<file path="config.mk">
export PLATFORM = ihp-sg13g2
export DESIGN_NAME = reg_forward_unit
export DESIGN_NICKNAME = d
export VERILOG_FILES = /design/src/rtl/reg_forward_unit_pkg.sv /design/src/rtl/reg_forward_unit_fwd_port_mux.sv /design/src/rtl/reg_forward_unit.sv
export SDC_FILE = /design/constraint.sdc
export NUM_CORES = 1
export LEC_CHECK = 0
export ABC_AREA = 0
export BUFFER_PORTS_ARGS = -buffer_cell sg13g2_buf_2
export CORE_MARGIN = 20
export CORE_UTILIZATION = 35
export CTS_BUF_LIST = sg13g2_buf_4 sg13g2_buf_8 sg13g2_buf_16
export CTS_CLUSTER_DIAMETER = 40
export DETAILED_ROUTE_END_ITERATION = 10
export HOLD_SLACK_MARGIN = 0.02
export PLACE_DENSITY = 0.63
export SLEW_MARGIN = 25
export SYNTH_ARGS = -nofsm -noshare
export SYNTH_HDL_FRONTEND = slang
export SYNTH_SLANG_ARGS = --single-unit
</file>
<file path="constraint.sdc">
create_clock -name clk -period 1.9 [get_ports clk]
set_input_delay 0.285 -clock clk [delete_from_list [all_inputs] [get_ports clk]]
set_output_delay 0.285 -clock clk [all_outputs]
set_load 0.01 [all_outputs]
</file>
<file path="src/rtl/reg_forward_unit_pkg.sv">
// Shared bus defaults, zero-register index and operand-source encoding for the
// operand-forwarding unit.
package reg_forward_unit_pkg;

  localparam int unsigned DATA_BUS     = 32;
  localparam int unsigned REG_ADDR_BUS = 5;
  localparam int unsigned ZERO_REG_IDX = 0;

  typedef enum logic [2:0] {
    SRC_OFF  = 3'd0,
    SRC_ZERO = 3'd1,
    SRC_FWD  = 3'd2,
    SRC_WB   = 3'd3,
    SRC_HOLD = 3'd4,
    SRC_REG  = 3'd5
  } src_e;

  // Only values that may disappear from the pipeline while ID stalls are worth holding.
  function automatic logic src_holdable(input src_e src);
    case (src)
      SRC_FWD, SRC_WB, SRC_HOLD: return 1'b1;
      default:                   return 1'b0;
    endcase
  endfunction

endpackage

</file>
<file path="src/rtl/reg_forward_unit_fwd_port_mux.sv">
// One read port: priority operand select (zero, forwarding stages, WB, hold, regfile)
// plus the hold register that keeps a resolved operand alive across ID stalls.
module fwd_port_mux
  import reg_forward_unit_pkg::*;
#(
  parameter int unsigned FWD_STAGES = 2,
  parameter int unsigned DATA_WIDTH = DATA_BUS,
  parameter int unsigned ADDR_WIDTH = REG_ADDR_BUS,
  parameter bit          ZERO_REG   = 1'b1
) (
  input  logic                             clk,
  input  logic                             rst,
  input  logic                             id_stall,
  input  logic                             read_en,
  input  logic [ADDR_WIDTH-1:0]            read_addr,
  input  logic [DATA_WIDTH-1:0]            reg_data,
  input  logic [FWD_STAGES-1:0]            fwd_we,
  input  logic [FWD_STAGES*ADDR_WIDTH-1:0] fwd_addr,
  input  logic [FWD_STAGES*DATA_WIDTH-1:0] fwd_data,
  input  logic [FWD_STAGES-1:0]            fwd_load,
  input  logic                             wb_we,
  input  logic [ADDR_WIDTH-1:0]            wb_addr,
  input  logic [DATA_WIDTH-1:0]            wb_data,
  output logic [DATA_WIDTH-1:0]            read_data,
  output logic                             load_related,
  output logic                             hold_valid
);

  localparam logic [ADDR_WIDTH-1:0] ZERO_ADDR = ADDR_WIDTH'(ZERO_REG_IDX);

  logic [FWD_STAGES-1:0] fwd_hit_s;
  logic [DATA_WIDTH-1:0] fwd_sel_data_s;
  logic                  fwd_sel_load_s;
  src_e                  src_s;

  logic                  hold_valid_q, hold_valid_d;
  logic [ADDR_WIDTH-1:0] hold_addr_q, hold_addr_d;
  logic [DATA_WIDTH-1:0] hold_data_q, hold_data_d;

  // Walk from oldest to youngest so the youngest matching stage is the one left selected.
  always_comb begin
    fwd_hit_s      = '0;
    fwd_sel_data_s = '0;
    fwd_sel_load_s = 1'b0;
    for (int s = FWD_STAGES - 1; s >= 0; s--) begin
      fwd_hit_s[s]   = fwd_we[s] && (fwd_addr[s*ADDR_WIDTH +: ADDR_WIDTH] == read_addr);
      fwd_sel_data_s = fwd_hit_s[s] ? fwd_data[s*DATA_WIDTH +: DATA_WIDTH] : fwd_sel_data_s;
      fwd_sel_load_s = fwd_hit_s[s] ? fwd_load[s] : fwd_sel_load_s;
    end
  end

  // Operand priority select.
  always_comb begin
    src_s        = SRC_REG;
    read_data    = reg_data;
    load_related = 1'b0;
    if (!read_en) begin
      src_s     = SRC_OFF;
      read_data = '0;
    end else if (ZERO_REG && (read_addr == ZERO_ADDR)) begin
      src_s     = SRC_ZERO;
      read_data = '0;
    end else if (|fwd_hit_s) begin
      src_s        = SRC_FWD;
      load_related = fwd_sel_load_s;
      read_data    = fwd_sel_load_s ? '0 : fwd_sel_data_s;
    end else if (wb_we && (wb_addr == read_addr)) begin
      src_s     = SRC_WB;
      read_data = wb_data;
    end else if (hold_valid_q && (hold_addr_q == read_addr)) begin
      src_s     = SRC_HOLD;
      read_data = hold_data_q;
    end else begin
      src_s     = SRC_REG;
      read_data = reg_data;
    end
  end

  // Hold next state: clear wins over capture; a load-blocked port never captures.
  always_comb begin
    hold_valid_d = hold_valid_q;
    hold_addr_d  = hold_addr_q;
    hold_data_d  = hold_data_q;
    if (!id_stall || !read_en) begin
      hold_valid_d = 1'b0;
    end else if (!load_related && src_holdable(src_s)) begin
      hold_valid_d = 1'b1;
      hold_addr_d  = read_addr;
      hold_data_d  = read_data;
    end else begin
      hold_valid_d = hold_valid_q;
    end
  end

  // Hold register.
  always_ff @(posedge clk) begin
    if (!rst) begin
      hold_valid_q <= 1'b0;
      hold_addr_q  <= '0;
      hold_data_q  <= '0;
    end else begin
      hold_valid_q <= hold_valid_d;
      hold_addr_q  <= hold_addr_d;
      hold_data_q  <= hold_data_d;
    end
  end

  assign hold_valid = hold_valid_q;

endmodule

</file>
<file path="src/rtl/reg_forward_unit.sv">
// Operand forwarding and load-use interlock: one fwd_port_mux per read port, the
// combined stall request and a saturating load-use stall counter.
module reg_forward_unit
  import reg_forward_unit_pkg::*;
#(
  parameter int unsigned READ_PORTS = 2,
  parameter int unsigned FWD_STAGES = 2,
  parameter int unsigned DATA_WIDTH = DATA_BUS,
  parameter int unsigned ADDR_WIDTH = REG_ADDR_BUS,
  parameter bit          ZERO_REG   = 1'b1,
  parameter int unsigned CNT_WIDTH  = 16
) (
  input  logic                             clk,
  input  logic                             rst,
  input  logic                             id_stall,
  input  logic [READ_PORTS-1:0]            read_en,
  input  logic [READ_PORTS*ADDR_WIDTH-1:0] read_addr,
  input  logic [READ_PORTS*DATA_WIDTH-1:0] reg_data,
  input  logic [FWD_STAGES-1:0]            fwd_we,
  input  logic [FWD_STAGES*ADDR_WIDTH-1:0] fwd_addr,
  input  logic [FWD_STAGES*DATA_WIDTH-1:0] fwd_data,
  input  logic [FWD_STAGES-1:0]            fwd_load,
  input  logic                             wb_we,
  input  logic [ADDR_WIDTH-1:0]            wb_addr,
  input  logic [DATA_WIDTH-1:0]            wb_data,
  output logic [READ_PORTS*DATA_WIDTH-1:0] read_data,
  output logic [READ_PORTS-1:0]            load_related,
  output logic                             stall_req,
  output logic [READ_PORTS-1:0]            hold_valid,
  output logic [CNT_WIDTH-1:0]             stall_count
);

  localparam logic [CNT_WIDTH-1:0] CNT_MAX = '1;

  logic [CNT_WIDTH-1:0] stall_count_q, stall_count_d;

  for (genvar p = 0; p < READ_PORTS; p++) begin : g_port
    fwd_port_mux #(
      .FWD_STAGES(FWD_STAGES),
      .DATA_WIDTH(DATA_WIDTH),
      .ADDR_WIDTH(ADDR_WIDTH),
      .ZERO_REG  (ZERO_REG)
    ) u_mux (
      .clk         (clk),
      .rst         (rst),
      .id_stall    (id_stall),
      .read_en     (read_en[p]),
      .read_addr   (read_addr[p*ADDR_WIDTH +: ADDR_WIDTH]),
      .reg_data    (reg_data[p*DATA_WIDTH +: DATA_WIDTH]),
      .fwd_we      (fwd_we),
      .fwd_addr    (fwd_addr),
      .fwd_data    (fwd_data),
      .fwd_load    (fwd_load),
      .wb_we       (wb_we),
      .wb_addr     (wb_addr),
      .wb_data     (wb_data),
      .read_data   (read_data[p*DATA_WIDTH +: DATA_WIDTH]),
      .load_related(load_related[p]),
      .hold_valid  (hold_valid[p])
    );
  end

  assign stall_req = |load_related;

  // Saturating increment: one count per stalled cycle regardless of how many ports hit.
  always_comb begin
    stall_count_d = stall_count_q;
    if (stall_req && (stall_count_q != CNT_MAX)) begin
      stall_count_d = stall_count_q + CNT_WIDTH'(1);
    end else begin
      stall_count_d = stall_count_q;
    end
  end

  // Stall counter register.
  always_ff @(posedge clk) begin
    if (!rst) begin
      stall_count_q <= '0;
    end else begin
      stall_count_q <= stall_count_d;
    end
  end

  assign stall_count = stall_count_q;

endmodule
</file>
# Word-level counts from Yosys, hierarchy flattened

Cells that the tools add are included.

Output and inout port bits: 85
Register bits after elaboration: 92
Logic and storage cells: 95
Input bits: 195

Eq/ne operators: 15
Bitwise gates (word level): 3
Add/subtract/negate cells: 1
Reduce and logical (&&, ||, !) cells: 29
Muxes and demuxes: 40

Operator list:

| kind                                                                  | number |
|---|---|
| 32-bit two-way mux                                                    | 16 |
| 5-bit equality test                                                   | 8 |
| 3-bit two-way mux                                                     | 8 |
| 16-bit by 1-bit adder with 16-bit output, second input constant       | 1 |
| 1-bit two-way mux                                                     | 16 |
| 16-bit inequality test, second input constant                         | 1 |
| 3-bit by 2-bit equality test with 1-bit output, second input constant | 4 |
| 1-bit logical AND                                                     | 11 |
| 5-bit logical NOT                                                     | 2 |
| 2-bit OR reduction                                                    | 5 |
| 3-bit equality test, second input constant                            | 2 |
| 3-bit OR reduction                                                    | 2 |
| 1-bit logical NOT                                                     | 5 |
| 2-bit AND reduction                                                   | 2 |
| 1-bit inverter                                                        | 3 |
| 1-bit logical OR                                                      | 2 |

# Longest topological paths before layout

Gate-level depths: netlist of the first run.

Depth in word-level cells: 13
Depth in mapped cells: 12
Depth with buffers taken out: 7

# Cells and area by module

Synthesis of the first run repeated with hierarchy kept, for this count alone.

Cells, all modules: 1159
Area, all modules: 15712.2 µm²

Modules (own cells, without submodules):

| module                         | cells each | area an instance (µm²) | instances | sequential area each (µm²) |
|---|---|---|---|---|
| fwd_port_mux (g_port[1].u_mux) | 623        | 7657.5                 | 1         | 1861.6 |
| fwd_port_mux (g_port[0].u_mux) | 444        | 6492.5                 | 1         | 1861.6 |
| reg_forward_unit               | 92         | 1562.2                 | 1         | 783.8 |

# Worst setup path before layout of the first run

No wires, ideal clock.

Path type: input port to output port
Start point: input read_addr[0]
End point: output read_data[10]
Arrival time: 1.480 ns
Buffers on the path: 3
Path slack: 0.135 ns
Cell stages on the path: 9
Data required time: 1.615 ns
Path through: buf_8 > xor2_1 > nor4_2 > and2_1 > buf_8 > buf_1 > mux2_1 > a221oi_1 > nor2_1

Cells in the longest elaborated chain, start to end: 8
Elaborated cells between the ends (all ways): 20
Those cells by class: eq/ne (4); mux (10); reduce/logical (6)

Ends and longest elaborated chain:

| element                                                                     | RTL line                                                                 | text |
|---|---|---|
| from (decl)                                                                 | reg_forward_unit.sv:17                                                   | `input logic [READ_PORTS*ADDR_WIDTH-1:0] read_addr,` |
| 5-bit equality test                                                         | reg_forward_unit_fwd_port_mux.sv:46                                      | `fwd_hit_s[s] = fwd_we[s] && (fwd_addr[s*ADDR_WIDTH +: ADDR_WIDTH] == read_addr);` |
| 1-bit logical AND                                                           | reg_forward_unit_fwd_port_mux.sv:46                                      |  |
| 32-bit two-way mux / 1-bit two-way mux (equally long branches) (2 in a row) | reg_forward_unit_fwd_port_mux.sv:47, reg_forward_unit_fwd_port_mux.sv:48 |  |
| 32-bit two-way mux                                                          | reg_forward_unit_fwd_port_mux.sv:66                                      | `read_data = fwd_sel_load_s ? '0 : fwd_sel_data_s;` |
| 32-bit two-way mux                                                          | reg_forward_unit_fwd_port_mux.sv:63                                      | `end else if (\|fwd_hit_s) begin` |
| 32-bit two-way mux *                                                        | reg_forward_unit_fwd_port_mux.sv:60                                      | `end else if (ZERO_REG && (read_addr == ZERO_ADDR)) begin` |
| 32-bit two-way mux *                                                        | reg_forward_unit_fwd_port_mux.sv:57                                      | `if (!read_en) begin` |
| to (decl)                                                                   | reg_forward_unit.sv:26                                                   | `output logic [READ_PORTS*DATA_WIDTH-1:0] read_data,` |

Mark *: on every way between the ends. The rest lies on a longest branch, timed or not.

# Worst setup path after layout of the first run

Start point: register g_port[0].u_mux.hold_addr_q[1]
End point: output read_data[21]

Cells in the longest elaborated chain, start to end: 7

Ends and longest elaborated chain:

| element                | RTL line                             | text |
|---|---|---|
| from (decl)            | reg_forward_unit_fwd_port_mux.sv:37  | `logic [ADDR_WIDTH-1:0] hold_addr_q, hold_addr_d;` |
| from (signal assigned) | reg_forward_unit_fwd_port_mux.sv:103 | `hold_addr_q <= hold_addr_d;` |
| 5-bit equality test    | reg_forward_unit_fwd_port_mux.sv:70  | `end else if (hold_valid_q && (hold_addr_q == read_addr)) begin` |
| 1-bit logical AND      | reg_forward_unit_fwd_port_mux.sv:70  |  |
| 32-bit two-way mux     | reg_forward_unit_fwd_port_mux.sv:70  |  |
| 32-bit two-way mux     | reg_forward_unit_fwd_port_mux.sv:67  | `end else if (wb_we && (wb_addr == read_addr)) begin` |
| 32-bit two-way mux     | reg_forward_unit_fwd_port_mux.sv:63  |  |
| 32-bit two-way mux     | reg_forward_unit_fwd_port_mux.sv:60  |  |
| 32-bit two-way mux     | reg_forward_unit_fwd_port_mux.sv:57  |  |

No other way between the ends.

==> results.json, run 1 <==
{
  "required_ps": 1620,
  "endpoint": "read_data[21]",
  "core_um2": 37900,
  "dp_hpwl_mm": 36.0,
  "hold_violations": 0,
  "crit_start": "g_port[0].u_mux.hold_addr_q[1]$_SDFFE_PN0P_",
  "diodes": 0,
  "nets": 1680,
  "final_cell_count_no_fill": 1487,
  "setup_ws_ps": -133,
  "cts_sinks": 92,
  "area_growth_syn_to_layout_pct": 47.2,
  "drcViolationCount": 0,
  "cap_viol_max_count": 0,
  "layout_commonest_cell": "buf_2",
  "path_max_fanout": 8,
  "drt_iter0_markers": 526,
  "overflow": 0,
  "grt_first_pass_wirelength_mm": 64.1,
  "holdBufCountCts": 0,
  "criticalPathCategory": "register to output port",
  "preCtsSetupSlack_ps": -143,
  "p_per_area_nw_per_um2": 268,
  "viasPerCell": 5.83,
  "dieHeight_um": 237,
  "clock_skew_ps": 12.1,
  "grtUsagemetal4": 0.00234,
  "nWellTaps": 0,
  "grt_antenna_before_repair": 0,
  "status": "complete, but fails checks",
  "grt_usage": 0.102,
  "synth_area_um2": 13600,
  "numPortBuffers": 279,
  "top_usage_layer": "Metal2",
  "clock_latency_ps": 300,
  "die-area_um2": 56200,
  "syn_inst": 880,
  "htreeDepth": 4,
  "vdd_drop_max_mv": 3.52,
  "crit_arrival_ps": 1750,
  "whs_ps": 153,
  "row_count": 51,
  "violations": "fanout limit, setup timing",
  "grt_setup_unrepaired": "yes",
  "slew_headroom": 0.905,
  "via_count": 8662,
  "wl_per_cell_um": 30.2,
  "grt_pass1_vias": 8796,
  "layout.cells.most_common_list": "buf_2 (321), buf_1 (217), mux2_1 (135), tiehi (92), dfrbpq_1 (86)",
  "worstReg2RegEnd": "g_port[0].u_mux.hold_data_q[21]$_SDFFE_PN0P_",
  "grt_max_degree": 17,
  "fillCellCount": 2229,
  "r2r_cells": 17,
  "r2r_slack_ps": -130,
  "leakagePower_nw": 1250,
  "dr.pass1.iters": 4,
  "max_freq_mhz": 492,
  "power.total_mw": 5.37,
  "hold_path.class": "input pin to register",
  "tns_ps": -3530,
  "yosysWarnings": 1,
  "root_buffer": "buf_8",
  "grt_use_metal3": 0.162,
  "fin_crit_ps": 2030,
  "ant_nets": 0,
  "post-route-period-util": 1.07,
  "cts_tree": "done",
  "syn_area_per_cell_um2": 15.5,
  "clk_pin_slew_worst_paths_ps": 30,
  "ys_seq_elements": 92,
  "drv_fanout": 1,
  "cp-end-kind": "output port",
  "yosysSeqAreaShare": 0.331,
  "clockBufferDepth": 2,
  "start_util": 0.358,
  "die_x_um": 237,
  "reg2reg_from": "g_port[0].u_mux.hold_addr_q[1]$_SDFFE_PN0P_",
  "drive_gt1_frac": 0.284,
  "use_metal2": 0.254,
  "cts_made_buffers": 17,
  "drt-total-wl_mm": 44.9,
  "routabilityCongestion": 0.558,
  "design.portCount": 280,
  "placed_cells": 1363,
  "worst_slew_pin_slew_ps": 239,
  "crit_path_start_kind": "register",
  "drv_slew": 0,
  "ys_types": 31,
  "setup_viol": 60
}
## cell usage after synthesis, drive strengths merged
library cell | count | area share
mux2 | 135 | 0.18
buf | 101 | 0.079
dfrbpq | 92 | 0.33
o21ai | 84 | 0.056
nand3 | 75 | 0.050
a21oi | 53 | 0.035
nand2 | 47 | 0.025
and3 | 37 | 0.035
a22oi | 35 | 0.028
nor2 | 35 | 0.019
nor2b | 34 | 0.023
a221oi | 32 | 0.034
xor2 | 25 | 0.027
and2 | 20 | 0.013
xnor2 | 15 | 0.016
or3 | 14 | 0.013
inv | 10 | 0.0040
nand4 | 7 | 0.0056
nor4 | 7 | 0.0072
nand2b | 6 | 0.0040
and4 | 4 | 0.0043
nand3b | 4 | 0.0037
nor3 | 4 | 0.0027
or4 | 3 | 0.0032
tiehi | 1 | 0.00053
## layout make-up
type,instances,area [um^2],area share
Multi-Input combinational cell,676,8040,0.402
Timing Repair Buffer,596,5960,0.298
Sequential cell,92,4520,0.226
Clock buffer,17,749,0.0374
Tie cell,92,668,0.0334
Inverter,10,54.4,0.00272
Clock inverter,4,21.8,0.00109
## per-layer routing
metal / vias to the layer above / wire length (um)
Metal1: 4372 / -
Metal2: 4017 / 23700
Metal3: 273 / 19400
Metal4: 0 / 1790
Metal5: - / 0
## worst min-delay path by stage
stage,startpoint,to,slack (ps),depth (start not counted)
final,read_en[1],g_port[1].u_mux.hold_valid$_SDFFE_PP0P_,150,3
after global routing,read_en[1],g_port[1].u_mux.hold_valid$_SDFFE_PP0P_,120,3
after CTS,read_en[1],g_port[1].u_mux.hold_valid$_SDFFE_PP0P_,130,3
after detailed placement,g_port[0].u_mux.hold_data_q[8]$_SDFFE_PN0P_,g_port[0].u_mux.hold_data_q[8]$_SDFFE_PN0P_,280,2
after global placement,g_port[0].u_mux.hold_data_q[9]$_SDFFE_PN0P_,g_port[0].u_mux.hold_data_q[9]$_SDFFE_PN0P_,280,2
after floorplan,g_port[0].u_mux.hold_data_q[10]$_SDFFE_PN0P_,g_port[0].u_mux.hold_data_q[10]$_SDFFE_PN0P_,270,2
## critical path, stage by stage (launching register included)
cell	delay (ps)
dfrbpq_2	190
xor2_1	110
nor4_2	190
nand3_1	150
buf_8	120
buf_16	80
mux2_1	130
a221oi_1	200
buf_1	130
nor2_1	50
buf_2	90
## where the power goes
group | switching (mW) | total [mW] | internal, mW
Clock | 0.633 | 1.90 | 1.27
Combinational | 0.413 | 0.835 | 0.422
Sequential | 0.00378 | 2.64 | 2.63
Total | 1.05 | 5.37 | 4.32
## logic make-up (layout without fill, tap and decap cells)
logic type | after synthesis | after routing | share of synthesized area
xor+xnor | 40 | 40 | 0.0427
flops | 92 | 92 | 0.331
compound gates | 204 | 204 | 0.154
buf+inv | 111 | 627 | 0.0834
other cells | 1 | 92 | 0.000534
simple gates | 297 | 297 | 0.208
mux | 135 | 135 | 0.180
## state kept, by name, summed over array words and instances (netlist names)
| register | count |
|---|---|
| g_port.u_mux.hold_data_q | 64 |
| g_port.u_mux.hold_valid | 2 |
| stall_count | 16 |
| g_port.u_mux.hold_addr_q | 10 |
## stage by stage
step           cell area [um^2]  utilization
3_5_place_dp              18000        0.475
5_1_grt                   20000        0.528
2_1_floorplan             14300            -
6_report                  20000        0.528
3_3_place_gp              18000        0.475
4_1_cts                   19600        0.517
## repair_timing
action | 4_1_cts | 5_1_grt
gates resized for setup | 32 | 37
setup buffers | 79 | 40
pin swaps | 57 | 53
gates cloned | 0 | 0
endpoints found under the setup margin | 64 | 72
Power figures use the tool's default switching activity.
==> run 2: changes to the inputs <==
--- a/config.mk
+++ b/config.mk
@@ -7,13 +7,15 @@
 export LEC_CHECK = 0
 export ABC_AREA = 0
 export BUFFER_PORTS_ARGS = -buffer_cell sg13g2_buf_2
+export CELL_PAD_IN_SITES_DETAIL_PLACEMENT = 0
+export CELL_PAD_IN_SITES_GLOBAL_PLACEMENT = 1
 export CORE_MARGIN = 20
 export CORE_UTILIZATION = 35
-export CTS_BUF_LIST = sg13g2_buf_4 sg13g2_buf_8 sg13g2_buf_16
 export CTS_CLUSTER_DIAMETER = 40
 export DETAILED_ROUTE_END_ITERATION = 10
 export HOLD_SLACK_MARGIN = 0.02
-export PLACE_DENSITY = 0.63
+export PLACE_DENSITY = 0.77
+export SKIP_LAST_GASP = 1
 export SLEW_MARGIN = 25
 export SYNTH_ARGS = -nofsm -noshare
 export SYNTH_HDL_FRONTEND = slang
==> run 2 against run 1 <==
  * The flow still finishes with violations (fanout limit, setup timing)
  * Utilization decreased by 0.41 points
  * Non-clock buffer count decreased by 6
  * Sequential share of layout area increased by 0.17 points
  * Total power decreased by 0.61%
  * Die area unchanged
  * Clock power about the same
  * Flip-flop and latch count unchanged
  * Worst hold slack improved by 13 ps
  * Clock skew decreased by 8.4 ps
  * Critical path depth decreased by 1
  * Fmax increased by 5.0%
  * Register-to-register slack improved by 110 ps
  * Critical path type unchanged
==> results.json, run 2 (synthesis results as in run 1) <==
{
  "hold_violations": 0,
  "hold_path_depth": 3,
  "path_max_fanout": 8,
  "hold_path.class": "input pin to register",
  "post-route-period-util": 1.02,
  "grt_max_degree": 17,
  "die-area_um2": 56200,
  "r2r_cells": 17,
  "hold_path_end": "g_port[0].u_mux.hold_valid$_SDFFE_PP0P_",
  "required_ps": 1620,
  "setup_ws_ps": -36.9,
  "largest_reg_flops": 64,
  "drive_gt1_frac": 0.280,
  "grt_pass1_vias": 8834,
  "reg2reg_from": "g_port[1].u_mux.hold_addr_q[1]$_SDFFE_PN0P_",
  "netSwitchingPower_mw": 1.02,
  "r2r_slack_ps": -20,
  "root_buffer": "buf_8",
  "regMostFlops": "g_port.u_mux.hold_data_q",
  "layout_commonest_cell": "buf_2",
  "worstReg2RegEnd": "g_port[1].u_mux.hold_data_q[24]$_SDFFE_PN0P_",
  "design.portCount": 280,
  "area_growth_syn_to_layout_pct": 46.1,
  "viasPerCell": 5.72,
  "grt_setup_unrepaired": "yes",
  "clock_latency_ps": 300,
  "status": "complete, but fails checks",
  "numPortBuffers": 279,
  "preCtsSetupSlack_ps": -81.4,
  "die_x_um": 237,
  "power_frac_comb": 0.154,
  "vdd_drop_max_mv": 5.69,
  "p_sw_frac": 0.191,
  "htreeDepth": 4,
  "drt_iter0_markers": 381,
  "slew_headroom": 0.903,
  "crit_arrival_ps": 1650,
  "cts_made_buffers": 17,
  "tns_ps": -456,
  "crit_path_start_kind": "register",
  "via_count": 8471,
  "layout.cells.most_common_list": "buf_2 (301), buf_1 (223), mux2_1 (134), tiehi (92), dfrbpq_1 (87)",
  "dp_hpwl_mm": 36.2,
  "fin_crit_ps": 1940,
  "placed_cells": 1371,
  "nWellTaps": 0,
  "cts_sinks": 92,
  "drv_fanout": 1,
  "grt_usage": 0.100,
  "drcViolationCount": 0,
  "cap_viol_max_count": 0,
  "criticalPathCategory": "register to output port",
  "drv_slew": 0,
  "p_per_area_nw_per_um2": 269,
  "clk_pin_slew_worst_paths_ps": 30,
  "p_int_mw": 4.32,
  "clkPwrFrac": 0.352,
  "overflow": 0,
  "holdBufCountCts": 0,
  "leakagePower_nw": 1260,
  "nets": 1674,
  "start_util": 0.358,
  "diodes": 0,
  "dr.pass1.iters": 4,
  "min_from": "read_en[0]",
  "core_um2": 37900,
  "drt-total-wl_mm": 43.9,
  "violations": "fanout limit, setup timing",
  "row_count": 51,
  "clockBufferDepth": 2,
  "cts_tree": "done",
  "clock_skew_ps": 3.73,
  "seq_power_share": 0.494,
  "ant_nets": 0,
  "grt_first_pass_wirelength_mm": 63.5,
  "worst_slew_pin_slew_ps": 243,
  "routabilityCongestion": 0.559,
  "grt_antenna_before_repair": 0,
  "dieHeight_um": 237,
  "setup_viol": 32,
  "max_freq_mhz": 516,
  "wl_per_cell_um": 29.6,
  "final_cell_count_no_fill": 1481,
  "cp-end-kind": "output port"
}
run 2: timing repair:
action                                  4_1_cts  5_1_grt
endpoints found under the setup margin       64       67
endpoints found under the hold margin         0        0
resized for setup                            30       30
pin swaps                                    52       61
setup buffers                                57       41
run 2: worst max-delay path: stages (launching register included):
cell and delay [ps]:
dfrbpq_2 190, xor2_1 110, nor4_2 160, nand3_1 140, buf_8 130, buf_2 100
mux2_1 130, a221oi_1 190, nor2_1 100, buf_2 100
run 2: through the flow:
| stage | instance area, um^2 | power (mW) | hold slack, ps | utilization |
|---|---|---|---|---|
| floorplan | 14300 | 3.01 | 266 | - |
| global placement | 18100 | 3.40 | 277 | 0.476 |
| detailed placement | 18100 | 3.41 | 281 | 0.476 |
| CTS | 19500 | 5.34 | 136 | 0.513 |
| global route | 19900 | 5.53 | 140 | 0.523 |
| finish | 19900 | 5.34 | 166 | 0.523 |
run 2: cell type report:
| cell class | count | area [um^2] |
|---|---|---|
| Fill cell | 2261 | 18100 |
| Tie cell | 92 | 668 |
| Inverter | 10 | 56.2 |
| Timing Repair Buffer | 590 | 5790 |
| Multi-Input combinational cell | 676 | 8060 |
| Sequential cell | 92 | 4520 |
| Clock inverter | 4 | 21.8 |
| Clock buffer | 17 | 749 |
run 2: layer usage:
| layer | vias to the layer above | wire length (um) | part of all wire | GRT usage |
|---|---|---|---|---|
| Metal2 | 3919 | 23800 | 0.54 | 0.253 |
| Metal1 | 4374 | - | - | - |
| Metal5 | - | 0 | 0 | 0 |
| Metal4 | 0 | 1180 | 0.027 | 0.000156 |
| Metal3 | 178 | 18900 | 0.43 | 0.157 |
run 2: worst max path at each step:
stage                     depth (start not counted)                                   startpoint             to
after floorplan                                   9                                 read_addr[0]  read_data[10]
after global placement                           10                                 read_addr[4]  read_data[20]
after detailed placement                         10                                 read_addr[9]  read_data[38]
after CTS                                        10  g_port[1].u_mux.hold_addr_q[1]$_SDFFE_PN0P_  read_data[48]
after global routing                              9  g_port[0].u_mux.hold_addr_q[4]$_SDFFE_PN0P_   read_data[9]
final                                             9  g_port[0].u_mux.hold_addr_q[4]$_SDFFE_PN0P_   read_data[1]
run 2: power by group through the flow:
stage / Clock (mW) / Sequential (mW) / Combinational [mW]
after CTS: 1.92 / 2.64 / 0.784
after global placement: 0 / 2.66 / 0.739
final: 1.88 / 2.64 / 0.822
after floorplan: 0 / 2.66 / 0.354
after global routing: 2.01 / 2.64 / 0.892
after detailed placement: 0 / 2.66 / 0.744
==> run 3: changes to the inputs <==
--- a/config.mk
+++ b/config.mk
@@ -10,11 +10,11 @@
 export CELL_PAD_IN_SITES_DETAIL_PLACEMENT = 0
 export CELL_PAD_IN_SITES_GLOBAL_PLACEMENT = 1
 export CORE_MARGIN = 20
-export CORE_UTILIZATION = 35
+export CORE_UTILIZATION = 41
 export CTS_CLUSTER_DIAMETER = 40
 export DETAILED_ROUTE_END_ITERATION = 10
 export HOLD_SLACK_MARGIN = 0.02
-export PLACE_DENSITY = 0.77
+export PLACE_DENSITY = 0.88
 export SKIP_LAST_GASP = 1
 export SLEW_MARGIN = 25
 export SYNTH_ARGS = -nofsm -noshare
==> run 3 against run 2 <==
  * The run still ends with fanout limit, setup timing unresolved
  * Fmax fell by 6.0%
  * Flip-flop and latch count did not move
  * Combinational power rose by 3.3%
  * Non-clock buffer count rose by 41
  * Count of clock-buffer cells in the layout did not move
  * Critical path depth rose by 2
  * Register-to-register slack got worse by 70 ps
  * Critical path type unchanged
==> results.json, run 3 (synthesis results as in run 1) <==
{
  "status": "complete, but fails checks",
  "violations": "fanout limit, setup timing",
  "final_cell_count_no_fill": 1522,
  "start_util": 0.421,
  "grt_usage": 0.119,
  "p_per_area_nw_per_um2": 264,
  "drive_gt1_frac": 0.279,
  "fillCellCount": 1706,
  "reg2reg_from": "g_port[0].u_mux.hold_addr_q[0]$_SDFFE_PN0P_",
  "grt_setup_unrepaired": "yes",
  "crit_path_start_kind": "register",
  "core_um2": 32300,
  "grt_pass1_vias": 9251,
  "largest_reg_flops": 64,
  "grt_max_degree": 17,
  "numPortBuffers": 279,
  "tns_ps": -5050,
  "die-area_um2": 49300,
  "row_count": 47,
  "drcViolationCount": 0,
  "hold_path.class": "input pin to register",
  "die_x_um": 222,
  "routabilityCongestion": 0.561,
  "hold_violations": 0,
  "post-route-period-util": 1.08,
  "cap_viol_max_count": 0,
  "cp-end-kind": "output port",
  "layout_commonest_cell": "buf_2",
  "r2r_slack_ps": -90,
  "viasPerCell": 5.87,
  "clockBufferDepth": 2,
  "cts_tree": "done",
  "dieHeight_um": 222,
  "slew_headroom": 0.883,
  "setup_ws_ps": -161,
  "dr.pass1.iters": 5,
  "drv_fanout": 1,
  "min_from": "read_en[1]",
  "worstReg2RegEnd": "g_port[0].u_mux.hold_data_q[13]$_SDFFE_PN0P_",
  "placed_cells": 1373,
  "fin_crit_ps": 2060,
  "htreeDepth": 4,
  "utilization": 0.630,
  "design.portCount": 280,
  "cts_made_buffers": 17,
  "cts_sinks": 92,
  "area_growth_syn_to_layout_pct": 49.8,
  "leakagePower_nw": 900,
  "nets": 1715,
  "clock_skew_ps": 14.5,
  "r2r_cells": 17,
  "worst_slew_pin_slew_ps": 292,
  "hold_path_depth": 3,
  "root_buffer": "buf_8",
  "grt_first_pass_wirelength_mm": 65.7,
  "crit_arrival_ps": 1780,
  "hold_path_end": "g_port[1].u_mux.hold_valid$_SDFFE_PP0P_",
  "regMostFlops": "g_port.u_mux.hold_data_q",
  "criticalPathCategory": "register to output port",
  "setup_viol": 66,
  "grt_antenna_before_repair": 0,
  "dp_hpwl_mm": 35.2,
  "clk_pin_slew_worst_paths_ps": 30,
  "max_freq_mhz": 485,
  "drt-total-wl_mm": 45.1,
  "wl_per_cell_um": 29.6,
  "drt_iter0_markers": 613,
  "diodes": 0,
  "layout.cells.most_common_list": "buf_2 (312), buf_1 (250), mux2_1 (135), tiehi (92), dfrbpq_1 (89)",
  "nWellTaps": 0,
  "required_ps": 1620,
  "path_max_fanout": 7,
  "overflow": 0,
  "drv_slew": 0,
  "via_count": 8930,
  "vdd_drop_max_mv": 4.16,
  "ant_nets": 0,
  "clock_latency_ps": 310
}
[run 3: changes by cell type in the layout (fill, tap and decap cells not counted), moves of 4 or more]
cell,change
buf_1,+27
buf_16,+4
buf_2,+11
buf_4,-7
buf_8,+6
nor2_1,-4
nor2_2,+4
[run 3: through the flow]
stage          hold WS (ps)  setup WS, ps  cell area [um^2]  total power, mW
2_1_floorplan           266           135             14300             3.01
3_3_place_gp            275         -69.5             18000             3.39
3_5_place_dp            281          -116             18000             3.40
4_1_cts                 134         -87.4             19900             5.37
5_1_grt                 125          -280             20400             5.55
6_report                152          -161             20400             5.38
[run 3: routing by layer]
layer	up-vias	routed length, um	track usage
Metal5	-	0	0
Metal4	0	2910	0.00710
Metal3	374	19400	0.185
Metal2	4095	22800	0.294
Metal1	4461	-	-
[run 3: worst max-delay path by stage]
stage | slack [ps] | depth (start not counted) | to | startpoint
after global placement | -70 | 10 | read_data[25] | read_addr[2]
after detailed placement | -120 | 10 | read_data[25] | read_addr[2]
after CTS | -90 | 9 | read_data[52] | g_port[1].u_mux.hold_addr_q[2]$_SDFFE_PN0P_
after global routing | -280 | 11 | read_data[13] | g_port[0].u_mux.hold_addr_q[0]$_SDFFE_PN0P_
final | -160 | 11 | read_data[13] | g_port[0].u_mux.hold_addr_q[0]$_SDFFE_PN0P_
after floorplan | 140 | 9 | read_data[10] | read_addr[0]
[run 3: layout make-up]
cell class	instances	area [um^2]	share of cell area
inverters	10	54.4	0.00267
flip-flops and latches	92	4510	0.222
tie cells	92	668	0.0328
repair buffers	631	6310	0.310
clock buffers	17	749	0.0368
multi-input cells	676	8060	0.396
clock inverters	4	21.8	0.00107
[run 3: what timing repair did]
action / 4_1_cts / 5_1_grt
resized for setup: 34 / 40
gates cloned: 0 / 0
setup buffers: 110 / 61
hold buffers: 0 / 0
pin swaps: 55 / 68
setup endpoints to repair: 64 / 74
[run 3: where the power goes]
part	internal, mW	total, mW	switching, mW
Combinational	0.431	0.849	0.418
Clock	1.27	1.89	0.624
Sequential	2.63	2.64	0.00385
Total	4.33	5.38	1.05
[run 3: critical path: stages (launching register included)]
cell and delay [ps]:
dfrbpq_2 190, xor2_1 110, nor4_2 160, nand3_1 140, buf_8 120, buf_16 80, buf_16 70, mux2_1 130
a221oi_1 220, buf_1 130, nor2_2 30, buf_2 90
